## config.mk

```make
export PLATFORM = ihp-sg13g2
export DESIGN_NAME = imem_loader_flat
export DESIGN_NICKNAME = d
export VERILOG_FILES = /design/src/rtl/imem_loader_if.sv /design/src/rtl/imem_loader.sv /design/src/flat_wrapper.sv
export SDC_FILE = /design/constraint.sdc
export NUM_CORES = 1
export LEC_CHECK = 0
export ABC_AREA = 1
export BUFFER_PORTS_ARGS = -buffer_cell sg13g2_buf_2
export CAP_MARGIN = 20
export CORE_MARGIN = 35
export CORE_UTILIZATION = 41
export CTS_CLUSTER_SIZE = 6
export DETAILED_ROUTE_END_ITERATION = 6
export HOLD_SLACK_MARGIN = 0.06
export SLEW_MARGIN = 20
export SYNTH_ARGS = -nofsm -noshare
export SYNTH_HDL_FRONTEND = slang
export SYNTH_SLANG_ARGS = --single-unit
export TNS_END_PERCENT = 50
```

## constraint.sdc

```tcl
create_clock -name clk -period 1.7 [get_ports clk]
set_input_delay 0.085 -clock clk [delete_from_list [all_inputs] [get_ports clk]]
set_output_delay 0.085 -clock clk [all_outputs]
set_load 0.1 [all_outputs]
```

## src/rtl/imem_loader_if.sv

```systemverilog
// Byte-stream and instruction-memory write bus of imem_loader.
// The loader takes the slave side; whoever feeds bytes takes the master side.
interface imem_loader_if;
    logic        start;
    logic        rx_valid;
    logic [7:0]  rx_data;
    logic        rx_ready;
    logic        imem_we;
    logic [31:0] imem_addr;
    logic [31:0] imem_wd;
    logic        cpu_rst_n;
    logic        busy;
    logic        done;
    logic        error;

    modport master (
        output start, rx_valid, rx_data,
        input  rx_ready, imem_we, imem_addr, imem_wd, cpu_rst_n, busy, done, error
    );

    modport slave (
        input  start, rx_valid, rx_data,
        output rx_ready, imem_we, imem_addr, imem_wd, cpu_rst_n, busy, done, error
    );
endinterface

```

## src/rtl/imem_loader.sv

```systemverilog
// Loads a length-prefixed, MSB-first byte stream into instruction memory and holds the CPU in reset until done.
// Optional end-of-load XOR checksum byte: define IMEM_LOADER_CHECKSUM_EN.
module imem_loader #(
    parameter int          IMEM_DEPTH = 64,
    parameter logic [31:0] BASE_ADDR  = 32'd0
) (
    input  logic         clk,
    input  logic         rst_n,
    imem_loader_if.slave bus
);

    typedef enum logic [2:0] {
        S_IDLE  = 3'd0,
        S_LEN   = 3'd1,
        S_BYTE  = 3'd2,
        S_WRITE = 3'd3,
        S_CHK   = 3'd4,
        S_DONE  = 3'd5,
        S_ERR   = 3'd6
    } state_t;

`ifdef IMEM_LOADER_CHECKSUM_EN
    localparam state_t S_LAST = S_CHK;
`else
    localparam state_t S_LAST = S_DONE;
`endif

    localparam logic [8:0] DEPTH_L = 9'(IMEM_DEPTH);

    state_t      r_state;
    state_t      w_state_nxt;
    logic [7:0]  r_len;
    logic [7:0]  r_word_cnt;
    logic [1:0]  r_byte_cnt;
    logic [31:0] r_word;
    logic [31:0] r_addr;
    logic [31:0] r_wd;
    logic        r_rx_ready;
    logic        r_we;
    logic        r_busy;
    logic        r_done;
    logic        r_error;
    logic        r_cpu_rst_n;
    logic        w_accept;
    logic [8:0]  w_word_inc;
    logic        w_rx_ready_nxt;
    logic        w_busy_nxt;
`ifdef IMEM_LOADER_CHECKSUM_EN
    logic [7:0]  r_chk;
`endif

    assign w_accept   = bus.rx_valid & r_rx_ready;
    assign w_word_inc = {1'b0, r_word_cnt} + 9'd1;

    // State register
    always_ff @(posedge clk) begin
        if (!rst_n) begin
            r_state <= S_IDLE;
        end else begin
            r_state <= w_state_nxt;
        end
    end

    // Next-state logic and output decode of the next state, so outputs can be registered in step with the state
    always_comb begin
        w_state_nxt = r_state;
        case (r_state)
            S_IDLE, S_DONE, S_ERR: begin
                if (bus.start) w_state_nxt = S_LEN;
                else           w_state_nxt = r_state;
            end
            S_LEN: begin
                if (!w_accept)                           w_state_nxt = r_state;
                else if (bus.rx_data == 8'd0)            w_state_nxt = S_LAST;
                else if ({1'b0, bus.rx_data} > DEPTH_L)  w_state_nxt = S_ERR;
                else                                     w_state_nxt = S_BYTE;
            end
            S_BYTE: begin
                if (w_accept && (r_byte_cnt == 2'd3)) w_state_nxt = S_WRITE;
                else                                  w_state_nxt = r_state;
            end
            S_WRITE: begin
                if (w_word_inc < {1'b0, r_len}) w_state_nxt = S_BYTE;
                else                            w_state_nxt = S_LAST;
            end
            S_CHK: begin
`ifdef IMEM_LOADER_CHECKSUM_EN
                if (!w_accept)                   w_state_nxt = r_state;
                else if (bus.rx_data == r_chk)   w_state_nxt = S_DONE;
                else                             w_state_nxt = S_ERR;
`else
                w_state_nxt = S_ERR;
`endif
            end
            default: w_state_nxt = S_IDLE;
        endcase
        w_rx_ready_nxt = (w_state_nxt == S_LEN) || (w_state_nxt == S_BYTE) || (w_state_nxt == S_CHK);
        w_busy_nxt     = w_rx_ready_nxt || (w_state_nxt == S_WRITE);
    end

    // Registered status/handshake outputs
    always_ff @(posedge clk) begin
        if (!rst_n) begin
            r_rx_ready  <= 1'b0;
            r_we        <= 1'b0;
            r_busy      <= 1'b0;
            r_done      <= 1'b0;
            r_error     <= 1'b0;
            r_cpu_rst_n <= 1'b0;
        end else begin
            r_rx_ready  <= w_rx_ready_nxt;
            r_we        <= (w_state_nxt == S_WRITE);
            r_busy      <= w_busy_nxt;
            r_done      <= (w_state_nxt == S_DONE);
            r_error     <= (w_state_nxt == S_ERR);
            r_cpu_rst_n <= (w_state_nxt == S_DONE);
        end
    end

    // Datapath: length capture, byte assembly, write address/data and checksum
    always_ff @(posedge clk) begin
        if (!rst_n) begin
            r_len      <= 8'd0;
            r_word_cnt <= 8'd0;
            r_byte_cnt <= 2'd0;
            r_word     <= 32'd0;
            r_addr     <= 32'd0;
            r_wd       <= 32'd0;
`ifdef IMEM_LOADER_CHECKSUM_EN
            r_chk      <= 8'd0;
`endif
        end else begin
            case (r_state)
                S_IDLE, S_DONE, S_ERR: begin
                    if (bus.start) begin
                        r_word_cnt <= 8'd0;
                        r_byte_cnt <= 2'd0;
                        r_word     <= 32'd0;
`ifdef IMEM_LOADER_CHECKSUM_EN
                        r_chk      <= 8'd0;
`endif
                    end else begin
                        r_word_cnt <= r_word_cnt;
                    end
                end
                S_LEN: begin
                    if (w_accept) r_len <= bus.rx_data;
                    else          r_len <= r_len;
                end
                S_BYTE: begin
                    if (w_accept) begin
                        r_word     <= {r_word[23:0], bus.rx_data};
                        r_byte_cnt <= r_byte_cnt + 2'd1;
`ifdef IMEM_LOADER_CHECKSUM_EN
                        r_chk      <= r_chk ^ bus.rx_data;
`endif
                        // Address and data are latched with the last byte so they are valid throughout WRITE.
                        if (r_byte_cnt == 2'd3) begin
                            r_wd   <= {r_word[23:0], bus.rx_data};
                            r_addr <= BASE_ADDR + {24'd0, r_word_cnt};
                        end else begin
                            r_wd   <= r_wd;
                        end
                    end else begin
                        r_word <= r_word;
                    end
                end
                S_WRITE: r_word_cnt <= r_word_cnt + 8'd1;
                default: r_word_cnt <= r_word_cnt;
            endcase
        end
    end

    assign bus.rx_ready  = r_rx_ready;
    assign bus.imem_we   = r_we;
    assign bus.imem_addr = r_addr;
    assign bus.imem_wd   = r_wd;
    assign bus.cpu_rst_n = r_cpu_rst_n;
    assign bus.busy      = r_busy;
    assign bus.done      = r_done;
    assign bus.error     = r_error;

endmodule

```

## src/flat_wrapper.sv

```systemverilog
// flat-port wrapper written by rule: the top's interface ports become plain ports
module imem_loader_flat 
#(
    parameter int          IMEM_DEPTH = 64,
    parameter logic [31:0] BASE_ADDR  = 32'd0
)
  (clk, rst_n, bus_start, bus_rx_valid, bus_rx_data, bus_rx_ready, bus_imem_we, bus_imem_addr, bus_imem_wd, bus_cpu_rst_n, bus_busy, bus_done, bus_error);
  imem_loader_if bus_i ();
  input  logic clk;
  input  logic rst_n;
  input wire logic [$bits(bus_i.start)-1:0] bus_start;
  input wire logic [$bits(bus_i.rx_valid)-1:0] bus_rx_valid;
  input wire logic [$bits(bus_i.rx_data)-1:0] bus_rx_data;
  output wire logic [$bits(bus_i.rx_ready)-1:0] bus_rx_ready;
  output wire logic [$bits(bus_i.imem_we)-1:0] bus_imem_we;
  output wire logic [$bits(bus_i.imem_addr)-1:0] bus_imem_addr;
  output wire logic [$bits(bus_i.imem_wd)-1:0] bus_imem_wd;
  output wire logic [$bits(bus_i.cpu_rst_n)-1:0] bus_cpu_rst_n;
  output wire logic [$bits(bus_i.busy)-1:0] bus_busy;
  output wire logic [$bits(bus_i.done)-1:0] bus_done;
  output wire logic [$bits(bus_i.error)-1:0] bus_error;
  assign bus_i.start = bus_start;
  assign bus_i.rx_valid = bus_rx_valid;
  assign bus_i.rx_data = bus_rx_data;
  assign bus_rx_ready = bus_i.rx_ready;
  assign bus_imem_we = bus_i.imem_we;
  assign bus_imem_addr = bus_i.imem_addr;
  assign bus_imem_wd = bus_i.imem_wd;
  assign bus_cpu_rst_n = bus_i.cpu_rst_n;
  assign bus_busy = bus_i.busy;
  assign bus_done = bus_i.done;
  assign bus_error = bus_i.error;
  imem_loader #(.IMEM_DEPTH(IMEM_DEPTH), .BASE_ADDR(BASE_ADDR)) u_core (.clk(clk), .rst_n(rst_n), .bus(bus_i));
endmodule
```

==> summary by stage, run 1 <==
Placement
Once placement completed, the tool counted placed cells totaling 626. Routability-driven placement finished with a final weighted congestion of 0.519. The HPWL after detailed placement is between 10000 and 15000 microns. The number of buffers added on ports is 57.

Routing
After detailed routing, the average wire length per cell comes to between 20 and 25 microns. In the final routing, the length of wire on Metal2 measures 8730 microns. The total via count after detailed routing is around 3400.

The first routing iteration left approximately 190 violations. For this block, the routed nets add up to about 16000 microns of wire. The number of detailed-route iterations in the first pass is 4. The amount of wire on Metal3 after detailed routing is 6770 microns. Once detail routing completed, the nets flagged for antenna violations numbered 0. The DRC violation count after routing is 0. The wire length on Metal4 is around 220 microns.

The average vias per placed instance is around 5.2.

Timing
Between clock sinks in the finished design, the worst skew comes to roughly 0.0047 ns. The number of hold-slack violations in the final timing report was 0. For this run, the top clock speed supported by timing is 667 MHz. The setup TNS is 0 ns. The max-slew violation count is 0. The max-fanout violation count was 1.

At the pin with the least slew margin, the transition time is about 0.33 ns. The worst-case headroom to the max-slew limit is between 80 and 90%. The minimum clock period is between 1 and 1.5 ns. The post-route clock period utilization is a little under 90%. Setup violations remaining at the end of the flow were counted as 0. Setup repair after global routing left no endpoint under its margin.

Layout
The net total in the final layout is 667. The proportion of layout cells with a drive suffix above 1 is between 10% and 20%. The area of all sequential standard cells is between 4000 and 5000 sq um.

The antenna diode count is 0. Relative to the synthesized area, the layout overhead comes to 25.0%. The number of inserted filler cells in the final layout is a little over 1000. The area of the multi-input gates is about 2400 sq um.

After the flow finishes, the layout carries non-filler instances totaling 659.

Critical path
The type of origin of the critical path is a flop. Following the worst setup path forward leads to its endpoint at u_core.bus.rx_ready$_SDFF_PN0_. In this run the critical register-to-register path is launched from u_core.r_word_cnt[0]$_SDFFE_PN0P_. The slack of the worst reg-to-reg path is between 0.2 and 0.25 ns. The worst register-to-register path ends at u_core.bus.rx_ready$_SDFF_PN0_.

Along the worst path, the maximum fanout reaches 7. The most critical setup path has its startpoint at u_core.r_word_cnt[0]$_SDFFE_PN0P_. The worst setup path is captured at a flop.

The worst setup path is of the reg -> reg kind. The data required time of the critical path is approximately 1.9 ns. The arrival time of data at the critical path endpoint is between 1.5 and 2 ns.

Measured in cells, the most critical reg-to-reg path has a length of 14.

Clocking
The number of buffers inserted during clock tree synthesis is 17. The clock latency reported for the late side of the worst-skew pair is between 0.3 and 0.4 ns. The tree is rooted in a sg13g2_buf_4. The CTS clock-pin slew for the worst setup and hold paths is around 0.04 ns. TritonCTS built the clock tree.

Counting along the longest clock path gives a buffer depth of 2. The H-tree depth is 4. The number of sinks driven by the clock tree is 90.

Synth
The post-synthesis instance area is 7510 sq um. The number of distinct library cell variants in the gate-level netlist after synthesis is 25. Dividing the synthesized area by the synthesized cell count gives ~16 sq um.

The sequential-to-total area share from yosys stat is between 50% and 60%. The number of warning messages in the yosys log is 1. The instance count of the mapped netlist is 468. The register bit total from synthesis is 90.

GRT
The overall fraction of global-route tracks in use is under 10%. The pin count of the biggest net entering global routing is 17. Global routing finished with a remaining overflow of 0. The via count of the first global-routing pass is around 3500. The initial antenna violation count is 0.

The wire length of the first global-routing pass is roughly 24000 microns.

Die
The die is 205 microns wide. Row generation in the floorplan step produced 35 rows. The die covers roughly 42000 sq um.

The number of top-level pins is between 80 and 90. The well tap count is 0. The die span in y is 205 microns. The effective utilization at floorplan is 42.1%. The region available for standard cell placement spans 17800 sq um.

Status
The checks that failed: fanout limit. The flow ran to the end, but the final reports show violations.

Power and ir drop
The cell leakage power is approximately 570 nW. VDD sags by at most around 12 mV. The total power per unit cell area is around 530 nW/um^2.

Worst hold path
The type of the worst min-delay path is in -> reg.

Flow run
The tool flagged a number of max-cap violations equal to 0.
## power by group
group          internal (mW)  switching (mW)
combinational          0.183           0.549
sequential              2.98          0.0431
clock                  0.720           0.535
## how the worst min path moves through the flow
stage                                              start                             endpoint  slack [ns]  depth (start not counted)
after floorplan                           bus_rx_data[4]   u_core.bus.imem_wd[4]$_SDFFE_PN0P_        0.20                          2
after global placement                    bus_rx_data[0]        u_core.r_word[0]$_SDFFE_PN0P_        0.29                          3
after detailed placement  u_core.r_word[18]$_SDFFE_PN0P_  u_core.bus.imem_wd[26]$_SDFFE_PN0P_        0.29                          2
after CTS                                   bus_rx_valid         u_core.r_state[0]$_SDFF_PN0_        0.17                          6
after global routing                        bus_rx_valid         u_core.r_state[0]$_SDFF_PN0_        0.19                          6
final                                       bus_rx_valid          u_core.bus.error$_SDFF_PN0_        0.18                          5
## stage by stage
stage | hold slack (ns) | instance area [sq um] | power [mW] | util [%] | worst slack (ns)
after floorplan | 0.197 | 8320 | 3.61 | - | 0.223
after global placement | 0.288 | 8790 | 3.74 | 49.3 | 0.328
after detailed placement | 0.290 | 8790 | 3.76 | 49.3 | 0.249
after CTS | 0.175 | 9380 | 5.02 | 52.6 | 0.214
after global routing | 0.195 | 9380 | 5.19 | 52.6 | 0.0593
final | 0.184 | 9380 | 5.01 | 52.6 | 0.200
## cells in the final DEF (no fill, tap or decap), types with 25 or more instances in the layout
cell type	instances
sg13g2_a21oi_1	62
sg13g2_tiehi	90
sg13g2_inv_1	64
sg13g2_dfrbpq_1	90
sg13g2_nand2_1	37
sg13g2_nor2_1	39
sg13g2_buf_2	60
sg13g2_o21ai_1	56
sg13g2_buf_1	35
sg13g2_a22oi_1	25
## repair_timing
action,4_1_cts,5_1_grt
setup buffers,0,0
hold buffers,10,0
resized for setup,0,0
endpoints found under the hold margin,28,0
## metal layers
metal	track usage, %	part of all wire [%]	vias to the layer above
Metal5	0	0	-
Metal4	0	1.4	0
Metal3	7.91	43	53
Metal2	12.8	56	1497
Metal1	-	-	1859
## final cells by class
cell class                 count  area share (%)
clock buffer                  17            4.18
clock inverter                 6           0.348
inverter                      59            3.44
multi-input combinational    266            25.5
sequential                    90            47.0
tie                          114            8.82
timing repair buffer         107            10.8
## worst max-delay path, cell delays in order, from the launching register on
cell and delay [ns]:
sg13g2_dfrbpq_1 0.26, sg13g2_nand3_1 0.15, sg13g2_nor2_2 0.11, sg13g2_nand4_1 0.17, sg13g2_nand2_1 0.12, sg13g2_nor2_2 0.05
sg13g2_nor2_2 0.06, sg13g2_nand2_2 0.05, sg13g2_nand2_2 0.04, sg13g2_nand2_2 0.06, sg13g2_a21oi_1 0.11, sg13g2_nand2_1 0.09
sg13g2_nand2_2 0.05, sg13g2_nand2_2 0.05, sg13g2_inv_1 0.04
## state kept, by name, summed over array words and instances (netlist names)
| signal | cells |
|---|---|
| u_core.bus.busy | 1 |
| u_core.r_state | 3 |
| u_core.r_byte_cnt | 2 |
| u_core.bus.imem_we | 1 |
| u_core.r_word | 24 |
| u_core.bus.imem_addr | 8 |
| u_core.r_word_cnt | 8 |
| u_core.bus.imem_wd | 32 |
| u_core.bus.done | 1 |
| u_core.bus.rx_ready | 1 |
| u_core.bus.error | 1 |
| u_core.r_len | 8 |
## kinds of logic (layout without fill, tap and decap cells)
group                  Yosys count  count (layout)  synth area share (%)
AND/OR/NAND/NOR                121             121                  13.6
flip-flops                      90              90                  58.7
AO/OA/AOI/OAI                  143             143                  17.9
buffers and inverters          110             189                  9.26
other                            2             114                 0.193
XOR/XNOR                         2               2                 0.387
## Yosys cell counts, drive strengths merged
cell type | instances | share of area [%]
nand2b | 2 | 0.31
a21oi | 62 | 7.5
nand3b | 3 | 0.51
buf | 51 | 5.0
a22oi | 25 | 3.6
nand3 | 12 | 1.5
dfrbpq | 90 | 59
nand4 | 2 | 0.29
xnor2 | 2 | 0.39
and3 | 1 | 0.17
o21ai | 56 | 6.8
nor2 | 44 | 4.5
inv | 59 | 4.3
tielo | 1 | 0.097
tiehi | 1 | 0.097
nor3 | 6 | 0.82
nor4 | 1 | 0.15
nor2b | 4 | 0.48
nand2 | 46 | 4.9
(Power assumes the default switching activity.)
==> inputs of run 2 (changes only) <==
CAP_MARGIN = 0   (was 20)
RECOVER_POWER = 25   (was default)
==> run 2 against run 1 <==
The run still ends with fanout limit unresolved. Sequential share of layout area up 0.31 points. Clock-buffer cell count is the same. First-iteration DRC count is 7.4% higher. Hold slack got worse by 0.0052 ns. Utilization down 0.35 points. Fmax is essentially flat. Critical path depth is the same. Largest cell class unchanged.
==> summary by stage, run 2 (same netlist as run 1, synthesis figures left out) <==
Status
The flow ran to the end, but the final reports show violations. The final reports fail on fanout limit.

Critical path
The critical path capture point type is a flop. The data required time of the critical path is 1.92 ns (about the same). STA classifies the critical path startpoint as a flop. The maximum fanout encountered on the critical timing path is 7 (unchanged). The slack of the worst reg-to-reg path is 0.20 ns (about the same). The setup path with the least slack is of type reg -> reg. The arrival time of data at the critical path endpoint came to 1.72 ns (about the same).

Timing
The maximum clock skew at final layout is 0.00411 ns (-0.000617 ns). The transition time at the pin with the least slew margin is 0.452 ns (+0.123 ns). The final setup violation count is 0 (unchanged). The max-fanout violation count is 1 (unchanged). The worst-case headroom to the max-slew limit came to 82.0% (-4.9 points).

The setup TNS was 0 ns (unchanged). Setup repair after global routing left no endpoint under its margin. The maximum achievable frequency was 667 MHz (about the same). The worst-case hold slack was 0.179 ns (-0.00521 ns).

The number of hold-slack violations in the final timing report is 0 (unchanged). The worst path setup slack after routing is 0.201 ns (+0.000984 ns). The post-route clock period utilization is 88.2% (about the same).

The max-slew violation count came to 0 (unchanged). The minimum clock period came to 1.50 ns (-0.000984 ns).

Die
The number of core rows is 35 (unchanged). The area inside the core boundary was 17800 sq um (unchanged). The effective utilization at floorplan came to 42.1% (unchanged). The area of the die is 42200 sq um (unchanged).

The number of top-level pins came to 82 (unchanged). The die extent in x is 205 microns (unchanged). The well tap count is 0 (unchanged). The die span in y is 205 microns (unchanged).

Placement
The cell count after placement is 626 (unchanged). The setup slack after placement is 0.249 ns (unchanged). The last weighted congestion value of the routability-driven placer is 0.519 (unchanged). The final HPWL from detailed placement is 12900 microns (unchanged). The number of buffers added on ports is 57 (unchanged).

Routing
The total via count after detailed routing was 3421 (+0.35%). The count of routing violations after the opening detailed-route iteration is 203 (+7.4%). The average vias per placed instance was 5.19 (+0.35%). The number of detailed-route iterations in the first pass was 4 (unchanged). The post-detailed-routing wire length is 15700 microns (-0.22%).

The amount of wire on Metal3 after detailed routing is 6790 microns (+0.22%). The average wire per cell in the routed design was 23.8 microns (-0.22%). The DRC violation count after routing came to 0 (unchanged).

The length of routed wiring on Metal2 is 8640 microns (-1.1%). The remaining number of nets flagged by the antenna check after routing is 0 (unchanged). The wire length on Metal4 is 257 microns (+18%).

Clocking
The number of sinks driven by the clock tree came to 90 (unchanged). TritonCTS built the clock tree. The library cell used as clock root buffer is sg13g2_buf_4. The H-tree depth came to 4 (unchanged). The clock latency reported for the late side of the worst-skew pair was 0.34 ns (about the same). The number of buffers on the longest clock path is 2 (unchanged). The number of buffers inserted during clock tree synthesis is 17 (unchanged).

The CTS clock-pin slew for the worst setup and hold paths is 0.04 ns (about the same). The post-CTS repair timing setup buffer count is 0 (unchanged).

GRT
The overflow left after global routing is 0 (unchanged). The pin count of the biggest net entering global routing is 17 (unchanged). The initial antenna violation count is 0 (unchanged). The overall fraction of global-route tracks in use was 5.06% (unchanged).

The wire length of the first global-routing pass is 24000 microns (unchanged). The via count of the first global-routing pass was 3517 (unchanged).

Layout
The final cell count without fillers is 659 (unchanged). The number of inserted filler cells in the final layout is 1041 (+1.4%). The area of the multi-input gates is 2390 sq um (unchanged).

The fraction of the core area covered by cells at the end of the flow is 52.2% (-0.35 points). Relative to the synthesized area, the layout overhead comes to 24.1%. The flip-flop count of the largest register, all copies and words added is 32 (unchanged). The net total in the final layout is 667 (unchanged). The antenna diode count was 0 (unchanged).

Leaving out fill and tap cells, the most frequent cells in the layout are sg13g2_dfrbpq_1 (90), sg13g2_tiehi (90), sg13g2_buf_1 (69). The proportion of layout cells with a drive suffix above 1 is 9.41% (-5.2 points). The area of all sequential standard cells is 4410 sq um (unchanged).

Power and ir drop
The cell leakage power is 568 nW (-0.11%). The maximum resistive drop on vdd came to 11.5 mV (+0.12%). The total power per unit cell area is 536 nW/um^2 (+0.48%).

Flow run
The max-capacitance violation count came to 0 (unchanged).

Worst hold path
The type of the worst min-delay path is in -> reg.
-- run 2: cell types whose count changed in the layout (fill, tap and decap cells not counted) --
| cell | change |
|---|---|
| sg13g2_buf_1 | +34 |
| sg13g2_buf_2 | -34 |
-- run 2: what timing repair did --
| action | 4_1_cts | 5_1_grt |
|---|---|---|
| hold endpoints to repair | 28 | 0 |
| hold buffers | 10 | 0 |
| gates resized for setup | 0 | 0 |
-- run 2: area by class of cell --
type / count / area share (%)
sequential: 90 / 47.3
multi-input combinational: 266 / 25.6
timing repair buffer: 107 / 10.2
tie: 114 / 8.88
clock buffer: 17 / 4.20
inverter: 59 / 3.47
clock inverter: 6 / 0.350
-- run 2: per-stage QoR --
| stage | power (mW) | instance area (sq um) |
|---|---|---|
| 5_1_grt | 5.18 | 9320 |
| 3_3_place_gp | 3.74 | 8790 |
| 6_report | 5.00 | 9320 |
| 2_1_floorplan | 3.61 | 8320 |
| 3_5_place_dp | 3.76 | 8790 |
| 4_1_cts | 5.02 | 9380 |
-- run 2: path summary, 6_finish.rpt --
| check | end | depth (start not counted) | from |
|---|---|---|---|
| worst max-delay path | u_core.bus.rx_ready$_SDFF_PN0_ | 14 | u_core.r_word_cnt[0]$_SDFFE_PN0P_ |
| worst min-delay path | u_core.bus.error$_SDFF_PN0_ | 5 | bus_rx_valid |
| worst max register to register | u_core.bus.rx_ready$_SDFF_PN0_ | 14 | u_core.r_word_cnt[0]$_SDFFE_PN0P_ |
| worst min register to register | u_core.bus.imem_wd[24]$_SDFFE_PN0P_ | 2 | u_core.r_word[16]$_SDFFE_PN0P_ |
-- run 2: per-layer routing --
| layer | global-route usage, % | share of wire (%) | vias up |
|---|---|---|---|
| Metal5 | 0 | 0.019 | - |
| Metal4 | 0 | 1.6 | 2 |
| Metal3 | 7.91 | 43 | 52 |
| Metal2 | 12.8 | 55 | 1510 |
| Metal1 | - | - | 1857 |
-- run 2: power breakdown --
part,internal [mW],switching (mW)
Clock,0.721,0.530
Sequential,2.98,0.0427
Combinational,0.179,0.549
Total,3.88,1.12
-- run 2: critical path, stage by stage (launching register included) --
cell and delay, ns:
sg13g2_dfrbpq_1 0.26, sg13g2_nand3_1 0.15, sg13g2_nor2_2 0.11, sg13g2_nand4_1 0.17
sg13g2_nand2_1 0.12, sg13g2_nor2_2 0.05, sg13g2_nor2_2 0.06, sg13g2_nand2_2 0.06
sg13g2_nand2_2 0.04, sg13g2_nand2_2 0.06, sg13g2_a21oi_1 0.11, sg13g2_nand2_1 0.09
sg13g2_nand2_2 0.05, sg13g2_nand2_2 0.05, sg13g2_inv_1 0.04
==> inputs of run 3 (changes only) <==
ABC_AREA = 0   (was 1)
CTS_BUF_LIST = sg13g2_buf_4 sg13g2_buf_8 sg13g2_buf_16   (was default)
==> run 3 against run 2 <==
The run still ends with fanout limit unresolved. Clock-buffer cell count did not move. Synthesized area rose by 7.5%. Via count rose by 6.3%. Register-to-register slack barely moved. Flip-flop and latch count did not move. First-iteration DRC count fell by 11%. Total power rose by 7.1%. Combinational power fell by 50%. Hold slack got worse by 0.013 ns. Clock power rose by 66%. Worst setup slack got worse by 0.0072 ns. Highest routed layer is now Metal4.
==> summary by stage, run 3 <==
Timing
The maximum clock skew at final layout came to 0.00266 ns (-0.00144 ns). The worst-case headroom to the max-slew limit is 82.3% (+0.29 points). The transition time at the pin with the least slew margin came to 0.445 ns (-0.00718 ns).

The post-route clock period utilization is 88.6% (+0.42 points). Setup repair after global routing left no endpoint under its margin. The minimum clock period was 1.51 ns (+0.00715 ns). The max-fanout violation count is 1 (unchanged). The setup TNS was 0 ns (unchanged).

The max-slew violation count is 0 (unchanged). The worst path setup slack after routing is 0.194 ns (-0.00715 ns). The final setup violation count was 0 (unchanged). The maximum achievable frequency was 664 MHz (-0.48%). The number of hold-slack violations in the final timing report is 0 (unchanged). The worst-case hold slack came to 0.166 ns (-0.0128 ns).

Power and ir drop
The cell leakage power came to 608 nW (+7.2%). The maximum resistive drop on vdd came to 10.4 mV (-9.5%). The sum of internal, switching and leakage power was 5.35 mW (+7.1%). The total power per unit cell area was 531 nW/um^2 (-0.90%).

Critical path
The critical path ends at u_core.r_state[2]$_SDFF_PN0_. The start of the worst register-to-register path is u_core.r_word_cnt[1]$_SDFFE_PN0P_. The maximum fanout encountered on the critical timing path was 7 (unchanged).

The data required time of the critical path was 1.87 ns (-0.05 ns). The arrival time of data at the critical path endpoint was 1.68 ns (-0.04 ns). Walking the worst path, the cells encountered are buf_1, and3_1, mux2_1, nor4_1, or3_1, a221oi_1, o21ai_1, a21oi_1. The worst register-to-register path ends at u_core.r_state[2]$_SDFF_PN0_. The critical path's largest stage delay is 0.25 ns (about the same).

The worst reg-to-reg path cell count is 8 (-6). The slack of the worst reg-to-reg path is 0.19 ns (about the same). The worst setup path is of the reg -> reg kind.

The critical path capture point type is a flop. The type of origin of the critical path is a flop. Tracing the worst setup path back leads to its startpoint at u_core.r_word_cnt[1]$_SDFFE_PN0P_. On the critical path, the stage with the largest delay is an instance of sg13g2_dfrbpq_1.

Layout
The top cell types in the final layout, fill and taps aside, are sg13g2_dfrbpq_1 (90), sg13g2_tiehi (90), sg13g2_buf_1 (82). The area of the multi-input gates is 3040 sq um (+27%). The flip-flop count of the largest register, all copies and words added is 32 (unchanged). The fraction of the core area covered by cells at the end of the flow came to 52.8% (+0.57 points). The antenna diode count is 0 (unchanged). The net total in the final layout is 687 (+3.0%). The area growth from synthesis to layout is 24.7%. The proportion of layout cells with a drive suffix above 1 is 6.92% (-2.5 points). The number of inserted filler cells in the final layout is 1097 (+5.4%). The area of all sequential standard cells is 4410 sq um (unchanged).

Synth
The instance count of the mapped netlist is 489 (+4.5%). Sorting the synthesized cells by area gives the leading types as sg13g2_dfrbpq_1 (55%), sg13g2_a21oi_1 (6.6%), sg13g2_nand2b_1 (5.7%). The cell with the most instances after synthesis is sg13g2_dfrbpq_1. The sequential-to-total area share from yosys stat was 54.6% (-4.1 points). The synthesized area per cell is 16.5 sq um (+2.9%). The register bit total from synthesis is 90 (unchanged).

Among all flip-flop cells after synthesis, the most frequent one is sg13g2_dfrbpq_1. The number of warning messages in the yosys log is 1 (unchanged). The number of distinct library cell variants in the gate-level netlist after synthesis is 35 (+40%).

Counting instances in the post-synthesis netlist gives the leading cell types as sg13g2_dfrbpq_1 (90), sg13g2_a21oi_1 (59), sg13g2_nand2_1 (53), sg13g2_nand2b_1 (51), sg13g2_nor2_1 (43). The top-area cell type share of the netlist area is 54.6% (-4.1 points). Summed over all instances, the cell type with the most area after synthesis is sg13g2_dfrbpq_1. The post-synthesis instance area is 8070 sq um (+7.5%).

Clocking
The number of buffers on the longest clock path was 2 (unchanged). The H-tree depth is 4 (unchanged). The library cell used as clock root buffer is sg13g2_buf_8. The number of buffers inserted during clock tree synthesis was 17 (unchanged). The CTS clock-pin slew for the worst setup and hold paths is 0.03 ns (about the same). The post-cts gate resize count is 0 (unchanged). The post-CTS repair timing setup buffer count is 0 (unchanged). The TritonCTS clock tree is built. The clock latency reported for the late side of the worst-skew pair is 0.30 ns (-0.04 ns).

The count of hold buffers inserted by post-cts repair was 9 (-1). The number of sinks driven by the clock tree is 90 (unchanged).

GRT
The via count of the first global-routing pass is 3787 (+7.7%). The initial antenna violation count came to 0 (unchanged). The overflow left after global routing is 0 (unchanged).

The pin count of the biggest net entering global routing is 17 (unchanged). The overall fraction of global-route tracks in use was 5.18% (+0.12 points). The wire length of the first global-routing pass came to 25900 microns (+7.8%).

Routing
The remaining number of nets flagged by the antenna check after routing is 0 (unchanged). The total via count after detailed routing is 3636 (+6.3%). The count of routing violations after the opening detailed-route iteration is 180 (-11%). The wire length on Metal4 is 205 microns (-20%). The average wire per cell in the routed design is 25.2 microns (+6.0%). The post-detailed-routing wire length is 17100 microns (+9.3%). The amount of wire on Metal3 after detailed routing is 8040 microns (+18%).

The average vias per placed instance is 5.35 (+3.2%). The number of detailed-route iterations in the first pass is 4 (unchanged). The DRC violation count after routing is 0 (unchanged). The length of routed wiring on Metal2 is 8890 microns (+2.9%).

Worst hold path
The worst hold path begins at bus_start. In this run the worst hold path is classified as in -> reg.

Placement
The number of buffers added on ports is 57 (unchanged). The last weighted congestion value of the routability-driven placer is 0.535 (+3.0%). The final HPWL from detailed placement was 13700 microns (+6.4%).

The setup slack after placement is 0.237 ns (-0.0112 ns).

Status
The checks that failed: fanout limit. The flow ran to the end, but the final reports show violations.

Die
The number of core rows is 36 (+2.9%). The effective utilization at floorplan is 42.3% (+0.26 points). The die span in y is 210 microns (+2.4%). The die extent in x is 210 microns (+2.4%). The area of the die was 44200 sq um (+4.9%). The area inside the core boundary is 19100 sq um (+6.9%). The number of top-level pins was 82 (unchanged).

The well tap count is 0 (unchanged).

Flow run
The max-capacitance violation count came to 0 (unchanged).
run 3: changes by cell type after synthesis, sizes merged, moves of 4 or more:
cell | before | now
mux2 | 0 | 7
and2 | 0 | 15
nand2b | 2 | 52
o21ai | 56 | 21
a22oi | 25 | 30
inv | 59 | 12
buf | 51 | 59
nand2 | 46 | 54
nand3 | 12 | 4
a221oi | 0 | 5
nor4 | 1 | 5
run 3: layout make-up:
cell class | instances | share of cell area, %
tie | 114 | 8.21
clock buffer | 17 | 7.44
multi-input combinational | 326 | 30.2
clock inverter | 6 | 0.324
timing repair buffer | 114 | 9.44
inverter | 12 | 0.649
sequential | 90 | 43.8
run 3: layer usage:
metal / GRT usage, % / part of all wire, % / vias to the layer above
Metal1: - / - / 1969
Metal2: 12.1 / 52 / 1613
Metal3: 8.86 / 47 / 54
Metal4: 0 / 1.2 / 0
Metal5: 0 / 0 / -
run 3: worst max-delay path, delay by kind of cell, from the launching register on:
family | cells | cell delay (ns)
compound gates | 3 | 0.40
buf+inv | 1 | 0.15
flops | 1 | 0.25
mux | 1 | 0.18
simple gates | 3 | 0.41
run 3: where the power goes:
part / internal (mW) / switching (mW)
clock: 1.42 / 0.654
combinational: 0.0731 / 0.294
sequential: 2.90 / 0.0142
run 3: logic make-up (layout without fill, tap and decap cells):
logic type / after synthesis / in the layout / synth area share (%)
AND/OR/NAND/NOR: 197 / 197 / 20.9
multiplexers: 7 / 7 / 1.57
AO/OA/AOI/OAI: 119 / 119 / 14.6
XOR/XNOR: 3 / 3 / 0.539
buffers and inverters: 71 / 149 / 7.60
other: 2 / 114 / 0.180
flip-flops: 90 / 90 / 54.6
run 3: through the flow:
step	instance area (sq um)	cells
2_1_floorplan	8890	601
3_3_place_gp	9200	647
3_5_place_dp	9200	647
4_1_cts	10100	679
5_1_grt	10100	679
6_report	10100	679
run 3: how the worst min path moves through the flow:
stage | slack (ns) | depth (start not counted) | end
after floorplan | 0.17 | 2 | u_core.r_word_cnt[6]$_SDFFE_PN0P_
after global placement | 0.29 | 2 | u_core.bus.imem_wd[24]$_SDFFE_PN0P_
after detailed placement | 0.29 | 2 | u_core.bus.imem_wd[14]$_SDFFE_PN0P_
after CTS | 0.14 | 4 | u_core.r_state[1]$_SDFF_PN0_
after global routing | 0.17 | 4 | u_core.r_state[1]$_SDFF_PN0_
final | 0.17 | 4 | u_core.r_state[1]$_SDFF_PN0_
